<file path="src/rtl/mux4_rr_arbiter.sv">
// rtl/mux4_rr_arbiter.sv - round-robin arbiter driving a shared 4-to-1 mux
// Grants one requester at a time, bounds each grant to BURST cycles, gates the mux output.

module mux4_gate (
  input  logic [3:0] d,
  input  logic       s1,
  input  logic       s0,
  output logic       y
);
  assign y = (d[0] & ~s1 & ~s0) |
             (d[1] & ~s1 &  s0) |
             (d[2] &  s1 & ~s0) |
             (d[3] &  s1 &  s0);
endmodule

module mux4_rr_arbiter #(
  parameter int BURST = 4,
  parameter int CW    = 4
) (
  input  logic       clk,
  input  logic       rst_n,
  input  logic [3:0] req,
  input  logic [3:0] d,
  output logic       s1,
  output logic       s0,
  output logic [3:0] gnt,
  output logic       valid,
  output logic       o
);
  typedef enum logic {IDLE, GRANT} state_t;

  state_t          state_q, state_d;
  logic [1:0]      idx_q, idx_d;
  logic [1:0]      ptr_q, ptr_d;
  logic [1:0]      sel_q, sel_d;
  logic [CW-1:0]   cnt_q, cnt_d;
  logic [3:0]      gnt_q, gnt_d;
  logic [2:0]      win, win_rel;
  logic [1:0]      rel_ptr;
  logic            mux_y;

  // Returns {found, index}; the lowest offset from p wins, wrapping mod 4.
  function automatic logic [2:0] find_winner(input logic [3:0] r, input logic [1:0] p);
    logic [2:0] res;
    logic [1:0] j;
    res = 3'b000;
    for (int k = 3; k >= 0; k--) begin
      j = p + 2'(k);
      if (r[j]) res = {1'b1, j};
    end
    return res;
  endfunction

  always_comb begin
    state_d = state_q;
    idx_d   = idx_q;
    ptr_d   = ptr_q;
    sel_d   = sel_q;
    cnt_d   = cnt_q;
    gnt_d   = gnt_q;
    rel_ptr = idx_q + 2'd1;
    win     = find_winner(req, ptr_q);
    win_rel = find_winner(req, rel_ptr);
    case (state_q)
      IDLE: begin
        gnt_d = 4'b0000;
        if (win[2]) begin
          state_d = GRANT;
          idx_d   = win[1:0];
          sel_d   = win[1:0];
          gnt_d   = 4'b0001 << win[1:0];
          cnt_d   = CW'(1);
        end
      end
      GRANT: begin
        if (req[idx_q] && (cnt_q < CW'(BURST))) begin
          cnt_d = cnt_q + CW'(1);
        end else begin
          // Release: pointer moves past the holder, then re-arbitrate on the same edge.
          ptr_d = rel_ptr;
          if (win_rel[2]) begin
            idx_d = win_rel[1:0];
            sel_d = win_rel[1:0];
            gnt_d = 4'b0001 << win_rel[1:0];
            cnt_d = CW'(1);
          end else begin
            state_d = IDLE;
            gnt_d   = 4'b0000;
            cnt_d   = '0;
          end
        end
      end
      default: begin
        state_d = IDLE;
        gnt_d   = 4'b0000;
      end
    endcase
  end

  always_ff @(posedge clk or negedge rst_n) begin
    if (!rst_n) begin
      state_q <= IDLE;
      idx_q   <= 2'd0;
      ptr_q   <= 2'd0;
      sel_q   <= 2'd0;
      cnt_q   <= '0;
      gnt_q   <= 4'b0000;
    end else begin
      state_q <= state_d;
      idx_q   <= idx_d;
      ptr_q   <= ptr_d;
      sel_q   <= sel_d;
      cnt_q   <= cnt_d;
      gnt_q   <= gnt_d;
    end
  end

  mux4_gate u_mux (
    .d  (d),
    .s1 (sel_q[1]),
    .s0 (sel_q[0]),
    .y  (mux_y)
  );

  assign s1    = sel_q[1];
  assign s0    = sel_q[0];
  assign gnt   = gnt_q;
  assign valid = (state_q == GRANT);
  assign o     = mux_y & valid;
endmodule

</file>
<file path="config.mk">
export PLATFORM = asap7
export DESIGN_NAME = mux4_rr_arbiter
export DESIGN_NICKNAME = d
export VERILOG_FILES = /design/src/rtl/mux4_rr_arbiter.sv
export SDC_FILE = /design/constraint.sdc
export NUM_CORES = 1
export LEC_CHECK = 0
export BUFFER_PORTS_ARGS = -buffer_cell BUFx2_ASAP7_75t_R
export CELL_PAD_IN_SITES_DETAIL_PLACEMENT = 1
export CELL_PAD_IN_SITES_GLOBAL_PLACEMENT = 1
export CORE_MARGIN = 0.75
export CORE_UTILIZATION = 47
export CORNER = TC
export DETAILED_ROUTE_END_ITERATION = 8
export PLACE_DENSITY = 0.94
export SLEW_MARGIN = 20
export SYNTH_ARGS = -nofsm -noshare
export SYNTH_HDL_FRONTEND = slang
export SYNTH_SLANG_ARGS = --single-unit
export TNS_END_PERCENT = 30
</file>
<file path="constraint.sdc">
# times in ps, capacitances in fF
create_clock -name clk -period 515 [get_ports clk]
set_input_delay 103 -clock clk [delete_from_list [all_inputs] [get_ports clk]]
set_output_delay 103 -clock clk [all_outputs]
set_load 0.5 [all_outputs]
</file>
==> results.ini, run 1 <==
[status]
status = finished clean

[power_and_ir_drop]
combPwrFrac_pct = 59.2
power.net_switching_uw = 80.3
worst_ir_drop_vdd_mv = 4.17
switching_share_pct = 41.0
p_leak_nw = 10.5
powerDensity_nw_per_um2 = 11900
power.internal_uw = 116
seqPwrFrac_pct = 29.7
p_clk_share_pct = 11.1

[sta]
slew_headroom_pct = 66.1
setup_ws_ps = 128
setup_viol = 0
fin_crit_ps = 387
fin_tns_setup_ps = 0
rsz0062_at_grt = no
worst_slew_pin_slew_ps = 108
drv_slew = 0
finalCritPeriodShare_pct = 75.1
hold_viol_final = 0
finClkSkew_ps = 3.23
max_freq_mhz = 2590

[clock_tree]
postCtsSetupBuffers = 0
cts_made_buffers = 3
cts_num_sinks = 12
cts_root_buf = BUFx2
cts_hold_buf = 0
clkLatencyLatePin_ps = 41
cts-resized-gates = 0
cts_max_path_buffers = 2
cts_tree = done
htree_num_levels = 1
clkTransAtPathRegs_ps = 24

[place]
dpl.hpwl_um = 226
place_inst = 166
placed_area_um2 = 16.1
pre_cts_ws_ps = 175
io_buffers = 17
globalplace.congestion = 0.501

[floorplanning]
die_area_um2 = 48.2
core_area_um2 = 27.7
die_y_um = 6.94
rows = 19
initial_core_util_pct = 50.3
dieWidth_um = 6.94
io_pins = 18

[critical_path]
cp_max_fo = 10
arrival_ps = 284
endpoint = o
reg2reg_slack_ps = 189
reg2reg_from = sel_q[1]
worstSetupEndpointType = output port
crit_type = flip-flop to output port
critPathLaunchType = flip-flop
reg2reg_to = sel_q[0]
worst-r2r-cell-count = 4
worst_ep_required_time_ps = 412
startpoint = sel_q[1]

[yosys]
ys_warn_count = 1
ys_types = 33
synth_area_um2 = 13.9
yosys-top-cells-area = DFFASRHQNx1, AO21x1, NAND2x1
syn-instance-count = 105
yosysTopAreaCell = DFFASRHQNx1
synth_top_area_share_pct = 32.7
synth_area_per_cell_um2 = 0.133
ys_ff_latch = 12
yosysSeqAreaShare_pct = 32.7

[finish]
nets = 143
multiInputGateArea_um2 = 7.95
seq_area_um2 = 4.55
final_area_um2 = 16.5
fillers = 225
drive_above_1_share_pct = 39.4
diodes = 0
area_growth_pct = 18.5
fin_cells = 170

[global_route]
grt_pass1_vias = 1064
grt.total_usage_pct = 7.45
grt_pass1_wl_um = 466
grt_max_degree = 13
grt_overflow = 0

[worst_hold_path]
hp-class = primary input to async pin

[run]
drv_cap = 0

[routing]
vias = 1037
drc_errors = 0
via_per_inst = 6.10
wl_um = 273
drt_iter0_markers = 15
drtAntennaViolNets = 0
wl_per_cell_um = 1.61
drtPass1Iterations = 3

flip-flops by register name, summed over array words and instances, names as in the netlist:
register / cells
cnt_q: 3
gnt: 4
sel_q: 2
valid: 1
ptr_q: 2
per-stage QoR:
| stage | utilization [%] | hold WS, ps | total power, mW |
|---|---|---|---|
| final | 59.6 | 57.6 | 0.196 |
| after global routing | 59.6 | 57.1 | 0.206 |
| after CTS | 59.6 | 57.7 | 0.197 |
| after detailed placement | 58.2 | 75.3 | 0.176 |
| after global placement | 58.2 | 75.5 | 0.173 |
| after floorplan | - | 71.9 | 0.166 |
power groups by stage:
stage / Sequential (mW) / Combinational, mW / Clock (mW)
finish: 0.0581 / 0.116 / 0.0218
global route: 0.0599 / 0.123 / 0.0235
CTS: 0.0584 / 0.117 / 0.0222
detailed placement: 0.0592 / 0.117 / 0
global placement: 0.0591 / 0.114 / 0
floorplan: 0.0509 / 0.115 / 0
cell usage in the layout (no fill, tap or decap):
| cell type | n |
|---|---|
| AOI221x1 | 2 |
| OA222x2 | 1 |
| AND4x1 | 2 |
| INVx2 | 1 |
| OAI21x1 | 3 |
| AND2x2 | 7 |
| AO21x1 | 9 |
| AO221x1 | 1 |
| DFFASRHQNx1 | 12 |
| TIEHIx1 | 12 |
| AO22x1 | 1 |
| OA31x2 | 2 |
| NAND2x1 | 8 |
| OA211x2 | 6 |
| AOI22x1 | 1 |
| NOR2x1 | 5 |
| AO33x2 | 1 |
| INVx6 | 1 |
| BUFx2 | 20 |
| NOR3x1 | 2 |
| OR2x2 | 5 |
| AO32x1 | 1 |
| OR3x1 | 2 |
| OR4x1 | 3 |
| INVx1 | 13 |
| NAND3x1 | 1 |
| AO211x2 | 1 |
| AND3x1 | 1 |
| OA21x2 | 6 |
| AOI21x1 | 1 |
| BUFx8 | 1 |
worst max-delay path, cell delays in order (launching register included):
cell and delay (ps):
DFFASRHQNx1 102, AND2x2 42, AO21x1 22, OR2x2 22
OA211x2 34, BUFx2 20
logic make-up after synthesis:
family / Yosys count / synth area share [%]
other: 1 / 0.314
buffers and inverters: 20 / 9.95
AND/OR/NAND/NOR: 36 / 24.7
flip-flops: 12 / 32.7
AO/OA/AOI/OAI: 36 / 32.4
synth_stat cells:
master and instances:
OA21x2 6, AND3x1 1, AO21x1 9, NAND2x1 8, AO221x1 1, AO211x2 1
NOR2x1 5, AO22x1 1, AND2x2 7, DFFASRHQNx1 12, OA31x2 2, OR4x1 3
INVx2 1, OAI21x1 3, INVx6 1, NAND3x1 1, NOR3x1 2, AOI221x1 2
BUFx3 1, AO33x2 1, AOI22x1 1, BUFx6f 1, OA211x2 6, OA222x2 1
AOI21x1 1, OR2x2 5, INVx1 13, TIEHIx1 1, AND4x1 2, AO32x1 1
BUFx2 2, BUFx12f 1, OR3x1 2
worst min-delay path by stage:
stage,end,start,depth (start not counted)
2_1_floorplan,cnt_q[0],cnt_q[0],2
3_3_place_gp,cnt_q[0],cnt_q[0],2
3_5_place_dp,cnt_q[1],cnt_q[1],2
4_1_cts,cnt_q[0],rst_n,1
5_1_grt,cnt_q[1],rst_n,1
6_report,cnt_q[0],rst_n,1
cell type report:
| type | instances | area share [%] |
|---|---|---|
| Clock buffer | 4 | 2.39 |
| Inverter | 15 | 4.51 |
| Multi-Input combinational cell | 72 | 48.1 |
| Sequential cell | 12 | 27.6 |
| Tap cell | 38 | 6.71 |
| Tie cell | 12 | 3.18 |
| Timing Repair Buffer | 17 | 7.51 |
layer usage:
metal | part of all wire (%) | vias to the layer above | global-route usage (%) | wire (um)
M7 | 0 | - | 0 | 0
M6 | 0 | 0 | 0 | 0
M5 | 3.3 | 0 | 2.74 | 9
M4 | 5.9 | 13 | 2.40 | 16
M3 | 54 | 38 | 16.2 | 147
M2 | 37 | 574 | 14.7 | 100
M1 | - | 412 | - | -
Note: power is estimated with default switching activity, not from simulation.
==> inputs of run 2 (changes only) <==
--- a/config.mk
+++ b/config.mk
@@ -9,10 +9,10 @@
 export CELL_PAD_IN_SITES_DETAIL_PLACEMENT = 1
 export CELL_PAD_IN_SITES_GLOBAL_PLACEMENT = 1
 export CORE_MARGIN = 0.75
-export CORE_UTILIZATION = 47
+export CORE_UTILIZATION = 40
 export CORNER = TC
 export DETAILED_ROUTE_END_ITERATION = 8
-export PLACE_DENSITY = 0.94
+export PLACE_DENSITY = 0.86
 export SLEW_MARGIN = 20
 export SYNTH_ARGS = -nofsm -noshare
 export SYNTH_HDL_FRONTEND = slang
==> constraint.sdc (replaced) <==
# times in ps, capacitances in fF
create_clock -name clk -period 345 [get_ports clk]
set_input_delay 69 -clock clk [delete_from_list [all_inputs] [get_ports clk]]
set_output_delay 69 -clock clk [all_outputs]
set_load 0.5 [all_outputs]
==> results.ini, run 2 (synthesis results as in run 1) <==
[finish]
diodes = 0  ; unchanged
drive_above_1_share_pct = 40.3  ; was 39.4%
largest_register_ffs = 4  ; unchanged
final_common_cell = BUFx2  ; unchanged
final_cell_mix = BUFx2, INVx1, DFFASRHQNx1, TIEHIx1, AO21x1  ; unchanged
nets = 145  ; was 143
area_growth_pct = 20.6  ; was 18.5%

[global_route]
grt.total_usage_pct = 7.39  ; was 7.45%
grt_pass1_wl_um = 475  ; was 466 um
grt_max_degree = 13  ; unchanged
grt_overflow = 0  ; unchanged
grt_pass1_vias = 1019  ; was 1064

[power_and_ir_drop]
totalPowerFinal_uw = 295  ; was 196 uW
worst_ir_drop_vdd_mv = 8.86  ; was 4.17 mV
powerDensity_nw_per_um2 = 17600  ; was 11900 nW/um^2
p_leak_nw = 10.8  ; was 10.5 nW

[routing]
drc_errors = 0  ; unchanged
drt_iter0_markers = 5  ; was 15
via_per_inst = 5.90  ; was 6.10
wl_per_cell_um = 1.61  ; about the same
wl_um = 283  ; was 273 um
vias = 1038  ; was 1037
drtPass1Iterations = 3  ; unchanged
drtAntennaViolNets = 0  ; unchanged

[place]
pre_cts_ws_ps = 40.0  ; was 175 ps
dpl.hpwl_um = 232  ; was 226 um
io_buffers = 17  ; unchanged
globalplace.congestion = 0.468  ; was 0.501

[critical_path]
reg2reg_to = sel_q[0]  ; unchanged
crit_type = flip-flop to output port  ; unchanged
reg2reg_from = sel_q[1]  ; unchanged
cp_max_fo = 5  ; was 10
reg2reg_slack_ps = 47  ; was 189 ps
arrival_ps = 261  ; was 284 ps
critPathLaunchType = flip-flop  ; unchanged
worst_ep_required_time_ps = 276  ; was 412 ps
worstSetupEndpointType = output port  ; unchanged
worst-r2r-cell-count = 5  ; was 4

[clock_tree]
cts_hold_buf = 0  ; unchanged
clkLatencyLatePin_ps = 42  ; was 41 ps
cts_tree = done  ; unchanged
postCtsSetupBuffers = 0  ; unchanged
cts-resized-gates = 0  ; unchanged
clkTransAtPathRegs_ps = 24  ; about the same
htree_num_levels = 1  ; unchanged
cts_max_path_buffers = 2  ; unchanged
cts_made_buffers = 3  ; unchanged
cts_num_sinks = 12  ; unchanged
cts_root_buf = BUFx2  ; unchanged

[floorplanning]
initial_core_util_pct = 41.7  ; was 50.3%
rows = 21  ; was 19
die_y_um = 7.40  ; was 6.94 um
core_area_um2 = 33.4  ; was 27.7 um^2
die_area_um2 = 54.7  ; was 48.2 um^2
dieWidth_um = 7.40  ; was 6.94 um
io_pins = 18  ; unchanged

[sta]
finClkSkew_ps = 3.64  ; was 3.23 ps
finalCritPeriodShare_pct = 95.8
rsz0062_at_grt = no  ; unchanged
drv_slew = 0  ; unchanged
slew_headroom_pct = 72.5  ; was 66.1%
fin_crit_ps = 330
hold_viol_final = 0  ; unchanged
max_freq_mhz = 3030
worst_slew_pin_slew_ps = 87.9  ; was 108 ps
fin_tns_setup_ps = 0  ; unchanged
setup_ws_ps = 14.6  ; was 128 ps
setup_viol = 0  ; unchanged

[run]
drv_cap = 0  ; unchanged

[worst_hold_path]
hp-class = primary input to async pin  ; unchanged

[status]
status = finished clean  ; unchanged

## run 2: worst max path at each step
stage               slack [ps]  cells after the start      to     start
floorplan                   78                      7  gnt[1]  sel_q[1]
global route                 9                      5       o  sel_q[1]
CTS                         13                      5       o  sel_q[1]
global placement            44                      6  gnt[1]    req[3]
detailed placement          40                      6  gnt[1]    req[1]
finish                      15                      5       o  sel_q[1]
## run 2: through the flow
stage               utilization (%)  instance area, um^2  cells  hold slack (ps)
global route                   50.3                 16.8    176             23.5
global placement               49.1                 16.4    172             73.6
finish                         50.3                 16.8    176             24.0
floorplan                         -                 14.4    116             47.8
detailed placement             49.1                 16.4    172             73.7
CTS                            50.3                 16.8    176             24.1
## run 2: final cells by class
type / instances / area, um^2
Sequential cell: 12 / 4.55
Timing Repair Buffer: 19 / 1.41
Clock buffer: 4 / 0.394
Tap cell: 42 / 1.22
Fill cell: 240 / 16.6
Tie cell: 12 / 0.525
Multi-Input combinational cell: 72 / 7.95
Inverter: 15 / 0.744
## run 2: worst max-delay path, stage by stage, from the launching register on
cell         delay, ps
DFFASRHQNx1         88
AND2x2              36
AO21x1              21
OR2x2               22
OA211x2             34
BUFx2               19
## run 2: power breakdown
part / switching (mW) / total [mW] / internal (mW) / leakage, nW
Combinational: 0.0871 / 0.179 / 0.0920 / 8.24
Sequential: 0.0199 / 0.0838 / 0.0638 / 2.08
Clock: 0.0137 / 0.0323 / 0.0185 / 0.443
Total: 0.121 / 0.295 / 0.174 / 10.8
## run 2: metal layers
layer	GRT usage [%]	vias to the layer above	share of wire, %	routed length [um]
M7	0	-	0	0
M6	0	0	0	0
M5	2.45	0	2.5	7
M4	2.41	13	5.3	15
M3	15.7	39	52	147
M2	15.4	570	40	113
M1	-	416	-	-
==> inputs of run 3 (changes only) <==
--- a/config.mk
+++ b/config.mk
@@ -9,12 +9,14 @@
 export CELL_PAD_IN_SITES_DETAIL_PLACEMENT = 1
 export CELL_PAD_IN_SITES_GLOBAL_PLACEMENT = 1
 export CORE_MARGIN = 0.75
-export CORE_UTILIZATION = 40
+export CORE_UTILIZATION = 39
 export CORNER = TC
 export DETAILED_ROUTE_END_ITERATION = 8
-export PLACE_DENSITY = 0.86
+export PLACE_DENSITY = 0.85
 export SLEW_MARGIN = 20
 export SYNTH_ARGS = -nofsm -noshare
 export SYNTH_HDL_FRONTEND = slang
+export SYNTH_HIERARCHICAL = 1
+export SYNTH_MINIMUM_KEEP_SIZE = 0
 export SYNTH_SLANG_ARGS = --single-unit
 export TNS_END_PERCENT = 30
==> results.ini, run 3 <==
[clock_tree]
cts_made_buffers = 3  ; unchanged
cts_num_sinks = 12  ; unchanged
cts-resized-gates = 0  ; unchanged
cts_max_path_buffers = 2  ; unchanged
cts_hold_buf = 0  ; unchanged
postCtsSetupBuffers = 0  ; unchanged
htree_num_levels = 1  ; unchanged
cts_root_buf = BUFx2  ; unchanged
clkLatencyLatePin_ps = 44  ; was 42 ps
cts_tree = done  ; unchanged
clkTransAtPathRegs_ps = 28  ; was 24 ps

[worst_hold_path]
hp-class = primary input to async pin  ; unchanged

[finish]
final_cell_mix = BUFx2, INVx1, DFFASRHQNx1, TIEHIx1, OA21x2  ; was BUFx2, INVx1, DFFASRHQNx1, TIEHIx1, AO21x1
largest_register_ffs = 4  ; unchanged
final_area_um2 = 16.5  ; was 16.8 um^2
final_common_cell = BUFx2  ; unchanged
nets = 144  ; was 145
diodes = 0  ; unchanged
drive_above_1_share_pct = 40.6  ; was 40.3%
area_growth_pct = 20.5  ; was 20.6%
final_util_pct = 49.6  ; was 50.3%
fin_cells = 175  ; was 176

[yosys]
ys_ff_latch = 12  ; unchanged
yosys-top-cells-area = DFFASRHQNx1, OA21x2, AO21x1  ; was DFFASRHQNx1, AO21x1, NAND2x1
syn-instance-count = 105  ; unchanged
yosysSeqAreaShare_pct = 33.1  ; was 32.7%
synth_area_per_cell_um2 = 0.131  ; was 0.133 um^2
synth_ff_type = DFFASRHQNx1  ; unchanged
synth_top_area_share_pct = 33.1  ; was 32.7%
ys_types = 31  ; was 33
synth_common_cells = INVx1, DFFASRHQNx1, OA21x2, AO21x1, NAND2x1  ; was INVx1, DFFASRHQNx1, AO21x1, NAND2x1, AND2x2
yosysMostFrequentCell = INVx1  ; unchanged
yosysTopAreaCell = DFFASRHQNx1  ; unchanged
async_reset_ff_share_pct = 100  ; unchanged
ys_warn_count = 33  ; was 1
synth_area_um2 = 13.7  ; was 13.9 um^2

[place]
globalplace.congestion = 0.466  ; was 0.468
io_buffers = 17  ; unchanged
dpl.hpwl_um = 218  ; was 232 um
pre_cts_ws_ps = 54.9  ; was 40.0 ps
place_inst = 171  ; was 172
placed_area_um2 = 16.2  ; was 16.4 um^2

[global_route]
grt.total_usage_pct = 6.45  ; was 7.39%
grt_max_degree = 13  ; unchanged
grt_pass1_wl_um = 466  ; was 475 um
grt_overflow = 0  ; unchanged
grt_pass1_vias = 1047  ; was 1019

[floorplanning]
die_area_um2 = 55.3  ; was 54.7 um^2
die_y_um = 7.43  ; was 7.40 um
core_area_um2 = 33.4  ; unchanged
dieWidth_um = 7.43  ; was 7.40 um
initial_core_util_pct = 41.2  ; was 41.7%
rows = 21  ; unchanged
io_pins = 18  ; unchanged

[status]
status = finished clean  ; unchanged

[routing]
wl_per_cell_um = 1.55  ; was 1.61 um
vias = 1033  ; was 1038
drt_iter0_markers = 27  ; was 5
drc_errors = 0  ; unchanged
wl_um = 271  ; was 283 um
drtAntennaViolNets = 0  ; unchanged
via_per_inst = 5.90  ; about the same
drtPass1Iterations = 3  ; unchanged

[run]
drv_cap = 0  ; unchanged

[critical_path]
path_cells = INVx6 > INVx1 > OA211x2 > NOR2x2 > AND2x2 > BUFx2  ; was AND2x2 > AO21x1 > OR2x2 > OA211x2 > BUFx2
critPathLaunchType = flip-flop  ; unchanged
arrival_ps = 258  ; was 261 ps
crit_type = flip-flop to output port  ; unchanged
cp_slowest_cell = DFFASRHQNx1  ; unchanged
worst_ep_required_time_ps = 276  ; about the same
cp_max_fo = 6  ; was 5
max_stage_delay_ps = 97  ; was 88 ps
worstSetupEndpointType = output port  ; unchanged

[sta]
setup_viol = 0  ; unchanged
finClkSkew_ps = 5.36  ; was 3.64 ps
hold_viol_final = 0  ; unchanged
finalCritPeriodShare_pct = 94.8  ; was 95.8%
hold_ws_ps = 21.4  ; was 24.0 ps
max_freq_mhz = 3060  ; was 3030 MHz
setup_ws_ps = 17.8  ; was 14.6 ps
worst_slew_pin_slew_ps = 86.9  ; was 87.9 ps
rsz0062_at_grt = no  ; unchanged
fin_tns_setup_ps = 0  ; unchanged
drv_slew = 0  ; unchanged
fin_crit_ps = 327  ; was 330 ps
slew_headroom_pct = 72.9  ; was 72.5%

[power_and_ir_drop]
switching_share_pct = 40.3  ; was 40.9%
powerDensity_nw_per_um2 = 19000  ; was 17600 nW/um^2
p_leak_nw = 10.3  ; was 10.8 nW
p_clk_share_pct = 10.7  ; was 10.9%
worst_ir_drop_vdd_mv = 8.45  ; was 8.86 mV
power.internal_uw = 188  ; was 174 uW
totalPowerFinal_uw = 315  ; was 295 uW
seqPwrFrac_pct = 29.1  ; was 28.4%
power.net_switching_uw = 127  ; was 121 uW
combPwrFrac_pct = 60.2  ; was 60.7%

[run 3: cell count changes after synthesis, moves of 3 or more]
cell	previous run	this run
OA21x2	6	10
AO221x1	1	4
INVx1	13	16
OR2x2	5	2
[run 3: logic make-up (layout without fill, tap and decap cells)]
group	Yosys count	in the layout	share of synthesized area, %
compound gates	42	42	37.2
simple gates	25	25	17.0
buf+inv	24	41	11.3
flops	12	12	33.1
other cells	1	12	0.318
xor+xnor	1	1	1.17
[run 3: final cells by class]
cell class	instances	area [um^2]
inverters	19	0.933
tie cells	12	0.525
flip-flops and latches	12	4.55
clock buffers	4	0.394
repair buffers	18	1.33
multi-input cells	68	7.60
well taps	42	1.22
fillers	238	16.8
[run 3: routing by layer]
| layer | vias up | routed length (um) | global-route usage [%] |
|---|---|---|---|
| M2 | 575 | 105 | 13.5 |
| M4 | 9 | 19 | 1.98 |
| M5 | 0 | 7 | 2.39 |
| M1 | 408 | - | - |
| M7 | - | 0 | 0 |
| M3 | 41 | 139 | 13.5 |
| M6 | 0 | 0 | 0 |
[run 3: final timing paths]
kind	endpoint	startpoint	cells after the start	slack (ps)
worst max-delay path	o	sel_q[1]	6	18
worst min-delay path	ptr_q[1]	rst_n	1	21
worst max register to register	cnt_q[0]	sel_q[1]	4	54
worst min register to register	gnt[0]	gnt[0]	1	58
max in group asynchronous	cnt_q[0]	rst_n	1	301
min in group clk	gnt[0]	gnt[0]	1	58
[run 3: worst max-delay path, delay by kind of cell (launching register included)]
family | cells | cell delay, ps
and+or+nand+nor | 2 | 30
buffers and inverters | 3 | 47
DFF | 1 | 97
AOI/OAI and AO/OA | 1 | 40
[run 3: power groups by stage]
stage               clock network [mW]  registers (mW)  logic (mW)
finish                          0.0338          0.0915       0.189
global route                    0.0359          0.0932       0.201
CTS                             0.0341          0.0917       0.191
detailed placement                   0          0.0929       0.190
global placement                     0          0.0922       0.187
floorplan                            0          0.0847       0.178
